**config.mk**
```make
export PLATFORM = ihp-sg13g2
export DESIGN_NAME = rs232_tx_arbiter
export DESIGN_NICKNAME = d
export VERILOG_FILES = /design/src/rtl/rs232_tx_arbiter.sv
export SDC_FILE = /design/constraint.sdc
export NUM_CORES = 1
export LEC_CHECK = 0
export BUFFER_PORTS_ARGS = -buffer_cell sg13g2_buf_4
export CORE_MARGIN = 20
export CORE_UTILIZATION = 55
export DETAILED_ROUTE_END_ITERATION = 10
export GPL_ROUTABILITY_DRIVEN = 0
export HOLD_SLACK_MARGIN = 0.03
export PLACE_DENSITY = 0.85
export SLEW_MARGIN = 20
export SYNTH_ARGS = -nofsm -noshare
export SYNTH_HDL_FRONTEND = slang
export SYNTH_SLANG_ARGS = --single-unit
```
**constraint.sdc**
```tcl
create_clock -name clk -period 1.8 [get_ports clk]
set_input_delay 0.54 -clock clk [delete_from_list [all_inputs] [get_ports clk]]
set_output_delay 0.54 -clock clk [all_outputs]
set_load 0.1 [all_outputs]
```
**src/rtl/rs232_tx_arbiter.sv**
```systemverilog
// Round-robin arbiter sharing one rs232 transmitter among N_REQ requesters,
// with an owner lock for multi-byte messages and an accept watchdog.
module rs232_tx_arbiter #(
    parameter int N_REQ          = 4,
    parameter int DATA_WIDTH     = 8,
    parameter int ACCEPT_TIMEOUT = 64,
    parameter int LOCK_TIMEOUT   = 1024
) (
    input  logic                        clk,
    input  logic                        reset,
    input  logic [N_REQ-1:0]            req,
    input  logic [N_REQ*DATA_WIDTH-1:0] req_data,
    input  logic [N_REQ-1:0]            lock,
    output logic [N_REQ-1:0]            ack,
    output logic [N_REQ-1:0]            grant,
    output logic                        busy,
    output logic                        tx_err,
    input  logic                        tx_ready,
    output logic [DATA_WIDTH-1:0]       tx_data,
    output logic                        tx_start
);
    localparam int PTR_W = (N_REQ > 1) ? $clog2(N_REQ) : 1;
    localparam int WD_W  = $clog2(ACCEPT_TIMEOUT);
    localparam int LK_W  = $clog2(LOCK_TIMEOUT);
    localparam logic [WD_W-1:0] WD_LAST = WD_W'(ACCEPT_TIMEOUT - 1);
    localparam logic [LK_W-1:0] LK_LAST = LK_W'(LOCK_TIMEOUT - 1);

    typedef enum logic [1:0] {IDLE, START, WAIT_BUSY, WAIT_DONE} state_t;

    state_t                state, state_n;
    logic [PTR_W-1:0]      rr_ptr, rr_ptr_n;
    logic [PTR_W-1:0]      winner, winner_n;
    logic [WD_W-1:0]       wd_cnt, wd_cnt_n;
    logic [LK_W-1:0]       lk_cnt, lk_cnt_n;
    logic                  locked, locked_n;
    logic [N_REQ-1:0]      ack_n, grant_n;
    logic                  tx_err_n, tx_start_n;
    logic [DATA_WIDTH-1:0] tx_data_n;

    logic [DATA_WIDTH-1:0] req_byte [N_REQ];
    logic [PTR_W-1:0]      rr_idx, rr_pick;
    logic                  rr_found;

    for (genvar g = 0; g < N_REQ; g++) begin : g_bytes
        assign req_byte[g] = req_data[g*DATA_WIDTH +: DATA_WIDTH];
    end

    function automatic logic [PTR_W-1:0] ptr_inc(input logic [PTR_W-1:0] p);
        return (int'(p) == N_REQ - 1) ? '0 : p + 1'b1;
    endfunction

    // First requester at or above rr_ptr, wrapping at N_REQ-1.
    always_comb begin
        rr_found = 1'b0;
        rr_pick  = '0;
        rr_idx   = '0;
        for (int i = 0; i < N_REQ; i++) begin
            rr_idx = PTR_W'((int'(rr_ptr) + i) % N_REQ);
            if (!rr_found && req[rr_idx]) begin
                rr_found = 1'b1;
                rr_pick  = rr_idx;
            end
        end
    end

    always_comb begin
        // NOTE: every next-state value gets a default first so no path can infer a latch.
        state_n    = state;
        rr_ptr_n   = rr_ptr;
        winner_n   = winner;
        wd_cnt_n   = wd_cnt;
        lk_cnt_n   = lk_cnt;
        locked_n   = locked;
        grant_n    = grant;
        tx_data_n  = tx_data;
        tx_start_n = 1'b0;
        ack_n      = '0;
        tx_err_n   = 1'b0;
        case (state)
            IDLE: begin
                if (locked) begin
                    if (!lock[winner] || lk_cnt == LK_LAST) begin
                        locked_n = 1'b0;
                        lk_cnt_n = '0;
                        grant_n  = '0;
                        rr_ptr_n = ptr_inc(winner);
                    end else if (req[winner] && tx_ready) begin
                        tx_data_n  = req_byte[winner];
                        tx_start_n = 1'b1;
                        lk_cnt_n   = '0;
                        state_n    = START;
                    end else if (!req[winner]) begin
                        lk_cnt_n = lk_cnt + 1'b1;
                    end
                end else if (rr_found && tx_ready) begin
                    winner_n   = rr_pick;
                    grant_n    = N_REQ'(1) << rr_pick;
                    tx_data_n  = req_byte[rr_pick];
                    tx_start_n = 1'b1;
                    state_n    = START;
                end
            end
            START: begin
                wd_cnt_n = '0;
                state_n  = WAIT_BUSY;
            end
            WAIT_BUSY: begin
                if (!tx_ready) begin
                    ack_n   = N_REQ'(1) << winner;
                    state_n = WAIT_DONE;
                end else if (wd_cnt == WD_LAST) begin
                    // Core never took the byte: drop the owner and any lock it held.
                    tx_err_n = 1'b1;
                    rr_ptr_n = ptr_inc(winner);
                    grant_n  = '0;
                    locked_n = 1'b0;
                    lk_cnt_n = '0;
                    state_n  = IDLE;
                end else begin
                    wd_cnt_n = wd_cnt + 1'b1;
                end
            end
            WAIT_DONE: begin
                if (tx_ready) begin
                    state_n  = IDLE;
                    lk_cnt_n = '0;
                    if (lock[winner]) begin
                        locked_n = 1'b1;
                    end else begin
                        locked_n = 1'b0;
                        grant_n  = '0;
                        rr_ptr_n = ptr_inc(winner);
                    end
                end
            end
            default: state_n = IDLE;
        endcase
    end

    always_ff @(posedge clk or posedge reset) begin
        // NOTE: registered state uses non-blocking assignments so all flops update together.
        if (reset) begin
            state    <= IDLE;
            rr_ptr   <= '0;
            winner   <= '0;
            wd_cnt   <= '0;
            lk_cnt   <= '0;
            locked   <= 1'b0;
            grant    <= '0;
            ack      <= '0;
            tx_err   <= 1'b0;
            tx_data  <= '0;
            tx_start <= 1'b0;
        end else begin
            state    <= state_n;
            rr_ptr   <= rr_ptr_n;
            winner   <= winner_n;
            wd_cnt   <= wd_cnt_n;
            lk_cnt   <= lk_cnt_n;
            locked   <= locked_n;
            grant    <= grant_n;
            ack      <= ack_n;
            tx_err   <= tx_err_n;
            tx_data  <= tx_data_n;
            tx_start <= tx_start_n;
        end
    end

    assign busy = (state != IDLE);

endmodule
```
# Yosys cells after proc, flatten, opt, wreduce, memory -nomap -nowiden
# Cells that the tools add are included.
[totals] output_inout_bits=19 in_bits=43 word_cells=155 regBits=41
[classes] add_sub_neg=6 bitwise_logic=3 reduce_logical=23 order_cmp=7 shifts=2 mux=82 n_eq_ne=21
[ops] cell="$mux 10" n=7
[ops] cell="$mux 8" n=8
[ops] cell="$mux 2" n=18
[ops] cell="$mux 4" n=9
[ops] cell="$bmux 8 s2" n=2
[ops] cell="$pmux 10 s3" n=1
[ops] cell="$mux 1" n=24
[ops] cell="$ne 2x2->1 const B" n=8
[ops] cell="$lt 2x3->1 const B" n=5
[ops] cell="$ne 3x3->1 const B" n=5
[ops] cell="$reduce_and 7->1" n=2
[ops] cell="$bmux 1 s2" n=6
[ops] cell="$mux 6" n=2
[ops] cell="$pmux 4 s3" n=1
[ops] cell="$pmux 6 s2" n=1
[ops] cell="$add 10x1->10 const B" n=1
[ops] cell="$eq 10x10->1 const B" n=1
[ops] cell="$pmux 2 s4" n=1
[ops] cell="$reduce_and 4->1" n=2
[ops] cell="$shl 1x2->4 const A" n=2
[ops] cell="$add 6x1->6 const B" n=1
[ops] cell="$eq 6x6->1 const B" n=1
[ops] cell="$ge 3x3->1 const B" n=2
[ops] cell="$not 2->3" n=2
[ops] cell="other kinds (18)" n=32

# Longest topological paths before layout
# Gate-level depths: netlist (run 1).
[logic_depth] depth_word=18 depth_mapped=8 mapped_depth_nobuf=6

# Worst setup path after synthesis (run 1)
# OpenSTA, ideal clock, no wires.
[synth_path] kind="in2reg" start="in req[3]" end="reg tx_data[4]" arrival_time_ns=1.413 setup_time_ns=0.119 path_stages=8 path_slack_ns=0.268 path_cell_list="inv_1 a22oi_1 and2_1 o21ai_1 buf_2 buf_2 mux4_1 a21o_1"
[synth_between] elab_chain_cells=18
[synth_lines] item="from (decl)" line="11" rtl="input logic [N_REQ-1:0] req,"
[synth_lines] item="$bmux 1 s2" line="59" rtl="if (!rr_found && req[rr_idx]) begin"
[synth_lines] item="$mux 1 (not written as such)" line="59"
[synth_lines] item="$mux 1" line="59"
[synth_lines] item="$logic_not 1->1" line="59"
[synth_lines] item="$logic_and 1x1->1" line="59"
[synth_lines] item="$mux 1" line="59"
[synth_lines] item="$logic_not 1->1" line="59"
[synth_lines] item="$logic_and 1x1->1" line="59"
[synth_lines] item="$mux 1" line="59"
[synth_lines] item="$logic_not 1->1" line="59"
[synth_lines] item="$logic_and 1x1->1" line="59"
[synth_lines] item="$mux 2" line="59"
[synth_lines] item="$not 2->3 (not written as such)" line="98" rtl="tx_data_n = req_byte[rr_pick];"
[synth_lines] item="$bmux 8 s2" line="98"
[synth_lines] item="$mux 8 (not written as such) (2 in a row)" line="98"
[synth_lines] item="$mux 8" line="95" rtl="end else if (rr_found && tx_ready) begin"
[synth_lines] item="$mux 8" line="81" rtl="if (locked) begin"
[synth_lines] item="to (signal assigned)" line="164" rtl="tx_data <= tx_data_n;"
[synth_lines] item="to (decl)" line="19" rtl="output logic [DATA_WIDTH-1:0] tx_data,"
# Several ways; a longest one is shown, not always the timed one. The select of a mux whose other input is x is not followed.
# A chain may end at the register's enable or synchronous reset.

# Worst setup path after layout (run 1)
[layout_path] start="reg winner[1]" end="reg lk_cnt[2]"
[layout_between] elab_chain_cells=7
[layout_lines] item="from (decl)" line="32" rtl="logic [PTR_W-1:0] winner, winner_n;"
[layout_lines] item="from (signal assigned)" line="157" rtl="winner <= winner_n;"
[layout_lines] item="$bmux 1 s2, on equally long branches" line="87, 92, 82"
[layout_lines] item="$mux 1, on equally long branches" line="87, 92, 82"
[layout_lines] item="$logic_and 1x1->1 or $logic_not 1->1 (tied branches)" line="87, 82"
[layout_lines] item="$mux 10 or $logic_or 1x1->1 (tied branches)" line="87, 82"
[layout_lines] item="$mux 10" line="82" rtl="if (!lock[winner] || lk_cnt == LK_LAST) begin"
[layout_lines] item="$mux 10" line="81"
[layout_lines] item="$pmux 10 s3" line="79" rtl="case (state)"
[layout_lines] item="to (signal assigned)" line="159" rtl="lk_cnt <= lk_cnt_n;"
[layout_lines] item="to (decl)" line="34" rtl="logic [LK_W-1:0] lk_cnt, lk_cnt_n;"
# Several ways; a longest one is shown, not always the timed one. The select of a mux whose other input is x is not followed.

==> impl_metrics.toml, run 1 <==
[run_status]
status = "complete, no violations"

[placed_design]
dp_slack_ns = 0.0819
port_buffers = 61
dp_hpwl_mm = 7.72
placed_cell_area_um2 = 5520
post-place-cells = 320

[sta]
fin_crit_ns = 1.57
relSlewSlack_pct = 87.7
clock.fmax_ghz = 0.638
setup_violations = 0
tightest_slew_ns = 0.309
finalCritPeriodShare_pct = 87.1
drv_fanout = 0
slew_violations = 0
fin_skew_ns = 0.00319
finalHoldViolCount = 0
rsz0062_at_grt = "no"
tns_ns = 0
worst_slack_ns = 0.232

[cts]
cts_root_buf = "buf_4"
cts_buffers = 9
clk_pin_slew_ns = 0.04
cts_tree = "done"
clk_latency_ns = 0.22
h-tree-depth = 3
hold_buffers = 0
clock_path_buffers = 2
postCtsSetupBuffers = 0
numClockSinks = 41
cts-resized-gates = 0

[power]
finalPower_uw = 4200
leakage_uw = 0.180
vdd_drop_max_mv = 7.39
power.density_nw_per_um2 = 739

[floorplan]
start_util_pct = 58.1
die_w_um = 132
row_count = 23
fp.coreArea_um2 = 7930
dieArea_um2 = 17300
nWellTaps = 0
die_y_um = 132
io_pins = 62

[critical_path]
cpMostUsedCell = "o21ai_1"
path_delay_family = "flip-flops"
crit_buf_inv = 2
start_kind = "flop"
critPathMaxFanout = 8
end_kind = "flop"
worst_ep_arrival_time_ns = 1.66
slowest_stage = "dfrbpq_1"
crit_type = "flop to flop"
worstPathRequired_ns = 1.89
cpPeakStageDelay_ns = 0.38
worstPathCellList = "mux4_1 -> nand2_2 -> o21ai_1 -> buf_1 -> buf_1 -> o21ai_1 -> o21ai_1"

[synth]
ys_warn_count = 1
syn_area_per_cell_um2 = 18.5
ys_seq_area_share_pct = 43.6
yosysTopAreaCell = "dfrbpq_1"
synth_most_common_cell = "dfrbpq_1"
synth_fp_nets = 292
synth.distinct_cells = 29
synthFlopType = "dfrbpq_1"
syn_inst = 249
synthTopCellsByCount = "41 x dfrbpq_1, 32 x o21ai_1, 18 x mux4_1"
ys_ff_latch = 41
synth.top_cell.area_share_pct = 43.6
yosys-top-cells-area = "dfrbpq_1 44%, mux4_1 15%, o21ai_1 6.3%, a21o_1 4.4%, mux2_1 4.3%"
syn-cell-area_um2 = 4600

[global_route]
grt_pass1_vias = 2209
grt_first_pass_wirelength_mm = 14.6
gr-usage-all-layers_pct = 7.58
grt_max_degree = 9
grt_antenna_before_repair = 0
grt_remaining_overflow = 0

[final_layout]
final_cells = 336
final_area_um2 = 5690
fin_nets = 374
area_delta_synth_final_pct = 23.5
diodes = 0
drive_above_1_share_pct = 22.6

[route]
post_drt_wl_per_cell_um = 28.3
num_vias = 2217
dr.pass1.iters = 4
routed-wl-metal4_um = 217
wl_metal3_mm = 3.66
drt-total-wl_mm = 9.52
avgViaCountPerCell = 6.60
drc_errors = 0
metal2_length_mm = 5.61
drtAntennaViolNets = 0
dr.first_iter.drc_count = 105

[worst_hold_path]
hp-class = "flop to flop"

[flow_run]
drv_cap = 0
==> path summary, 6_finish.rpt <==
kind                            startpoint         to  slack [ns]  cells after the start
worst max-delay path             winner[1]  lk_cnt[2]        0.23                      7
worst min-delay path             wd_cnt[5]     tx_err        0.30                      1
worst max register to register   winner[1]  lk_cnt[2]        0.23                      7
worst min register to register   wd_cnt[5]     tx_err        0.30                      1
max in group asynchronous            reset  lk_cnt[8]        0.84                      3
min in group asynchronous            reset   grant[2]        0.66                      2
==> state kept, by name, indices dropped and copies added (netlist names), 2 cells and up <==
name / flops
state: 2
winner: 2
ack: 4
lk_cnt: 10
grant: 4
rr_ptr: 2
tx_data: 8
wd_cnt: 6
==> placed cells by master, fill, tap and decap left out, types with 7 or more instances in the layout <==
master	instances
o21ai_1	32
nand3_1	7
buf_1	22
mux4_1	18
nand2_1	15
nor3_1	8
inv_1	15
mux2_1	11
nand2b_1	8
buf_4	70
and2_1	15
a21oi_1	13
a21o_1	16
nor2_1	11
dfrbpq_1	41
==> routing by layer <==
metal,GRT usage (%),vias to the layer above,share of wire [%]
Metal1,-,1135,-
Metal2,20.8,1035,59
Metal3,10.8,43,38
Metal4,0.108,4,2.3
Metal5,0,-,0.25
==> through the flow <==
step / hold WS, ns / util (%)
CTS: 0.301 / 71.7
global route: 0.320 / 71.7
detailed placement: 0.289 / 69.6
global placement: 0.288 / 69.6
finish: 0.299 / 71.7
floorplan: 0.274 / -
==> report_power, final <==
group,total (µW),switching (µW),internal [µW]
Combinational,2020,1130,888
Clock,404,209,195
Sequential,1780,182,1600
==> cells by family after synthesis <==
kind of cell / Yosys count / synth area share [%]
compound gates: 63 / 13.7
xor+xnor: 1 / 0.315
buf+inv: 24 / 4.89
mux: 29 / 19.2
flops: 41 / 43.6
simple gates: 91 / 18.2
==> area by class of cell <==
type / instances / area (µm²)
flip-flops and latches: 41 / 2010
inverters: 9 / 50.8
clock inverters: 7 / 38.1
clock buffers: 9 / 131
multi-input cells: 184 / 2370
repair buffers: 86 / 1090
fillers: 365 / 2240
Note: power is estimated with default switching activity, not from simulation.
==> run 2: changes to the inputs <==
--- a/config.mk
+++ b/config.mk
@@ -6,8 +6,11 @@
 export NUM_CORES = 1
 export LEC_CHECK = 0
 export BUFFER_PORTS_ARGS = -buffer_cell sg13g2_buf_4
+export CELL_PAD_IN_SITES_DETAIL_PLACEMENT = 1
+export CELL_PAD_IN_SITES_GLOBAL_PLACEMENT = 1
+export CORE_ASPECT_RATIO = 1.1
 export CORE_MARGIN = 20
-export CORE_UTILIZATION = 55
+export CORE_UTILIZATION = 44
 export DETAILED_ROUTE_END_ITERATION = 10
 export GPL_ROUTABILITY_DRIVEN = 0
 export HOLD_SLACK_MARGIN = 0.03
==> run 2 against run 1 <==
Effect of this change:
- global-route usage decreased by 0.65 points
- non-clock buffer count unchanged
- sequential cell count unchanged
- critical path depth decreased by 4
- count of clock-buffer cells in the layout unchanged
- core utilization decreased by 14 points
- largest power group unchanged
- sequential share of layout area about the same
- design area increased by 0.13%
- wire length increased by 8.1%
- critical path type is now flop to output port
- hold slack improved by 0.0020 ns
- maximum frequency decreased by 0.49%
==> impl_metrics.toml, run 2 (synthesized netlist as in run 1, its figures left out) <==
[global_route]
grt_pass1_vias = 2275
grt_max_degree = 9
grt_busiest_layer = "Metal2"
grt_first_pass_wirelength_mm = 15.7
grt_remaining_overflow = 0
gr-usage-all-layers_pct = 6.94
grt_antenna_before_repair = 0
use_metal4_pct = 0
grtUsagemetal2_pct = 19.6
global_route.usage.metal3_pct = 9.51

[sta]
relSlewSlack_pct = 89.6
setup_violations = 0
worst_slack_ns = 0.224
tightest_slew_ns = 0.261
tns_ns = 0
finalHoldViolCount = 0
drv_fanout = 0
finalCritPeriodShare_pct = 87.5
clock.fmax_ghz = 0.635
fin_crit_ns = 1.58
slew_violations = 0
rsz0062_at_grt = "no"
fin_skew_ns = 0.00751

[floorplan]
dieArea_um2 = 20300
nWellTaps = 0
die_y_um = 147
start_util_pct = 46.5
io_pins = 62
fp.coreArea_um2 = 9900
row_count = 27
die_w_um = 138

[cts]
hold_buffers = 0
cts_tree = "done"
cts-resized-gates = 0
h-tree-depth = 3
clk_latency_ns = 0.23
clock_path_buffers = 2
cts_buffers = 9
clk_pin_slew_ns = 0.05
cts_root_buf = "buf_4"
postCtsSetupBuffers = 0
numClockSinks = 41

[final_layout]
final_cell_mix = "71 x buf_4, 41 x dfrbpq_1, 32 x o21ai_1, 21 x buf_1, 18 x mux4_1"
largest_register_ffs = 10
layout.cells.most_common = "buf_4"
drive_above_1_share_pct = 22.9
area_delta_synth_final_pct = 23.6
largest_registers = "lk_cnt: 10 flops, tx_data: 8 flops, wd_cnt: 6 flops"
fin_nets = 374
final_area_um2 = 5690
diodes = 0
n_fill_cell = 648
largest_register = "lk_cnt"

[power]
vdd_drop_max_mv = 9.02
power.density_nw_per_um2 = 745
leakage_uw = 0.268

[critical_path]
path_delay_family = "buffers and inverters"
end_kind = "output port"
worstPathCellList = "nor2_1 -> inv_1 -> buf_4"
crit_type = "flop to output port"
worstPathRequired_ns = 1.26
start_kind = "flop"
cpPeakStageDelay_ns = 0.25
slowest_stage = "dfrbpq_1"
critPathMaxFanout = 8
crit_buf_inv = 2
worst_ep_arrival_time_ns = 1.04

[route]
num_vias = 2153
dr.first_iter.drc_count = 129
drc_errors = 0
drtAntennaViolNets = 0
post_drt_wl_per_cell_um = 30.6
drt-total-wl_mm = 10.3
dr.pass1.iters = 4
avgViaCountPerCell = 6.41

[run_status]
status = "complete, no violations"

[worst_hold_path]
hp-class = "flop to flop"

[flow_run]
drv_cap = 0

[placed_design]
placed_cell_area_um2 = 5520
port_buffers = 61
dp_hpwl_mm = 8.26
dp_slack_ns = 0.0909
-- run 2: cell types whose count changed in the layout (fill, tap and decap cells not counted) --
cell / change
buf_1: -1
buf_4: +1
-- run 2: final cells by class --
cell class                      instances  area [µm²]  area share, %
Clock buffer                            9         131           2.29
Clock inverter                          7        38.1          0.669
Inverter                                9        50.8          0.892
Multi-Input combinational cell        184        2370           41.7
Sequential cell                        41        2010           35.3
Timing Repair Buffer                   86        1090           19.2
-- run 2: power by group --
part / switching (µW) / internal (µW)
combinational: 1160 / 892
sequential: 168 / 1600
clock: 228 / 196
-- run 2: per-layer routing --
metal / routed length, µm / vias to the layer above
Metal1: - / 1127
Metal5: 0 / -
Metal4: 80 / 0
Metal2: 6230 / 1008
Metal3: 3970 / 18
-- run 2: worst paths after layout --
path                       startpoint         end  slack (ns)  depth (start not counted)
hold reg to reg             wd_cnt[5]      tx_err        0.30                          1
setup / recovery             state[1]        busy        0.22                          3
min in group asynchronous       reset   rr_ptr[1]        0.77                          3
max in group asynchronous       reset  tx_data[1]        0.88                          3
setup reg to reg            winner[0]   lk_cnt[4]        0.32                          6
hold / removal              wd_cnt[5]      tx_err        0.30                          1
-- run 2: through the flow --
| stage | util (%) | std cells | power (µW) | hold slack, ns |
|---|---|---|---|---|
| final | 57.5 | 336 | 4240 | 0.301 |
| after global routing | 57.5 | 336 | 4440 | 0.317 |
| after CTS | 57.5 | 336 | 4270 | 0.299 |
| after detailed placement | 55.8 | 320 | 3840 | 0.298 |
| after global placement | 55.8 | 320 | 3780 | 0.289 |
| after floorplan | - | 249 | 3350 | 0.274 |
==> run 3: changes to the inputs <==
--- a/config.mk
+++ b/config.mk
@@ -9,7 +9,7 @@
 export CELL_PAD_IN_SITES_DETAIL_PLACEMENT = 1
 export CELL_PAD_IN_SITES_GLOBAL_PLACEMENT = 1
 export CORE_ASPECT_RATIO = 1.1
-export CORE_MARGIN = 20
+export CORE_MARGIN = 25
 export CORE_UTILIZATION = 44
 export DETAILED_ROUTE_END_ITERATION = 10
 export GPL_ROUTABILITY_DRIVEN = 0
==> run 3 against run 2 <==
Effect of this change:
- core utilization grew 0.15 points
- count of clock-buffer cells in the layout is the same
- non-clock buffer count grew 2
- wire length grew 3.0%
- register-to-register slack is essentially flat
- clock power shrank 1%
- critical endpoint unchanged
- largest cell class unchanged
==> impl_metrics.toml, run 3 (synthesized netlist as in run 1, its figures left out) <==
[sta]
drv_fanout = 0
rsz0062_at_grt = "no"
timing.hold.ws_ns = 0.299
clock.fmax_ghz = 0.638
fin_skew_ns = 0.00386
tns_ns = 0
relSlewSlack_pct = 89.3
finalCritPeriodShare_pct = 87.0
finalHoldViolCount = 0
tightest_slew_ns = 0.268
fin_crit_ns = 1.57
slew_violations = 0
setup_violations = 0

[global_route]
grt_pass1_vias = 2371
grt_remaining_overflow = 0
grt_first_pass_wirelength_mm = 16.5
gr-usage-all-layers_pct = 6.52
grt_antenna_before_repair = 0
grt_max_degree = 9

[placed_design]
port_buffers = 61
dp_hpwl_mm = 8.62
post-place-cells = 322

[critical_path]
crit_end = "busy"
worstPathRequired_ns = 1.26
timing.critical_path.depth = 3
worstPathCellList = "nor2_1 -> inv_1 -> buf_4"
crit_buf_inv = 2
critPathMaxFanout = 8
ff2ff_path_depth = 6
start_kind = "flop"
end_kind = "output port"
rrSetupSlack_ns = 0.31
path_delay_family = "buffers and inverters"
r2r-start = "winner[0]"
startpoint = "state[1]"
slowest_stage = "dfrbpq_1"
worst_ep_arrival_time_ns = 1.03
cpPeakStageDelay_ns = 0.25
r2r_end = "tx_data[7]"
crit_type = "flop to output port"

[cts]
cts-resized-gates = 0
clock_path_buffers = 2
hold_buffers = 0
h-tree-depth = 3
cts_root_buf = "buf_4"
clk_latency_ns = 0.23
cts_buffers = 9
numClockSinks = 41
postCtsSetupBuffers = 0
clk_pin_slew_ns = 0.05
cts_tree = "done"

[route]
drtAntennaViolNets = 0
num_vias = 2204
drc_errors = 0
drt-total-wl_mm = 10.6
dr.first_iter.drc_count = 133
dr.pass1.iters = 4
avgViaCountPerCell = 6.52
post_drt_wl_per_cell_um = 31.3

[final_layout]
final_cells = 338
drive_above_1_share_pct = 22.8
n_fill_cell = 633
fin_nets = 376
largest_registers = "lk_cnt: 10 flops, tx_data: 8 flops, wd_cnt: 6 flops"
layout.cells.most_common = "buf_4"
largest_register = "lk_cnt"
diodes = 0
regArea_um2 = 2010
area_delta_synth_final_pct = 24.0
multi_input_area_um2 = 2370
final_cell_mix = "71 x buf_4, 41 x dfrbpq_1, 32 x o21ai_1, 23 x buf_1, 18 x mux4_1"
largest_register_ffs = 10

[floorplan]
row_count = 27
fp.coreArea_um2 = 9900
die_w_um = 148
die_y_um = 157
io_pins = 62
nWellTaps = 0
start_util_pct = 46.5
dieArea_um2 = 23200

[power]
leakage_uw = 0.270
power.density_nw_per_um2 = 744
vdd_drop_max_mv = 7.03

[run_status]
status = "complete, no violations"

[worst_hold_path]
min-delay-start = "wd_cnt[5]"
hp-class = "flop to flop"

[flow_run]
drv_cap = 0
[run 3: worst min-delay path by stage]
stage / to / slack, ns / cells after the start
2_1_floorplan: tx_err / 0.27 / 1
3_3_place_gp: tx_err / 0.29 / 1
3_5_place_dp: tx_err / 0.29 / 1
4_1_cts: tx_err / 0.30 / 1
5_1_grt: tx_err / 0.32 / 1
6_report: tx_err / 0.30 / 1
[run 3: cell type report]
class                   count  area share [%]
inverters                   9           0.890
multi-input cells         184            41.5
clock inverters             7           0.668
repair buffers             88            19.4
flip-flops and latches     41            35.2
clock buffers               9            2.29
[run 3: worst register-to-register path, stage delays in order, from the launching register on]
cell      delay, ns
dfrbpq_1       0.33
mux4_1         0.26
nand4_1        0.13
o21ai_1        0.19
buf_2          0.19
mux2_1         0.19
a21o_1         0.11
[run 3: where the power goes]
part / internal [µW] / switching (µW)
sequential: 1600 / 167
clock: 195 / 222
combinational: 898 / 1160
[run 3: routing by layer]
metal	wire length, µm	up-vias	GRT usage, %
Metal4	171	2	0
Metal5	40	-	0
Metal2	6320	1033	18.3
Metal1	-	1135	-
Metal3	4050	34	8.98
[run 3: through the flow]
stage	area [µm²]	utilization (%)	worst slack, ns	total power (µW)
final	5710	57.7	0.234	4250
after global routing	5710	57.7	0.116	4470
after CTS	5710	57.7	0.226	4280
after detailed placement	5540	56.0	0.0689	3850
after global placement	5540	56.0	0.147	3790
after floorplan	4600	-	0.268	3350
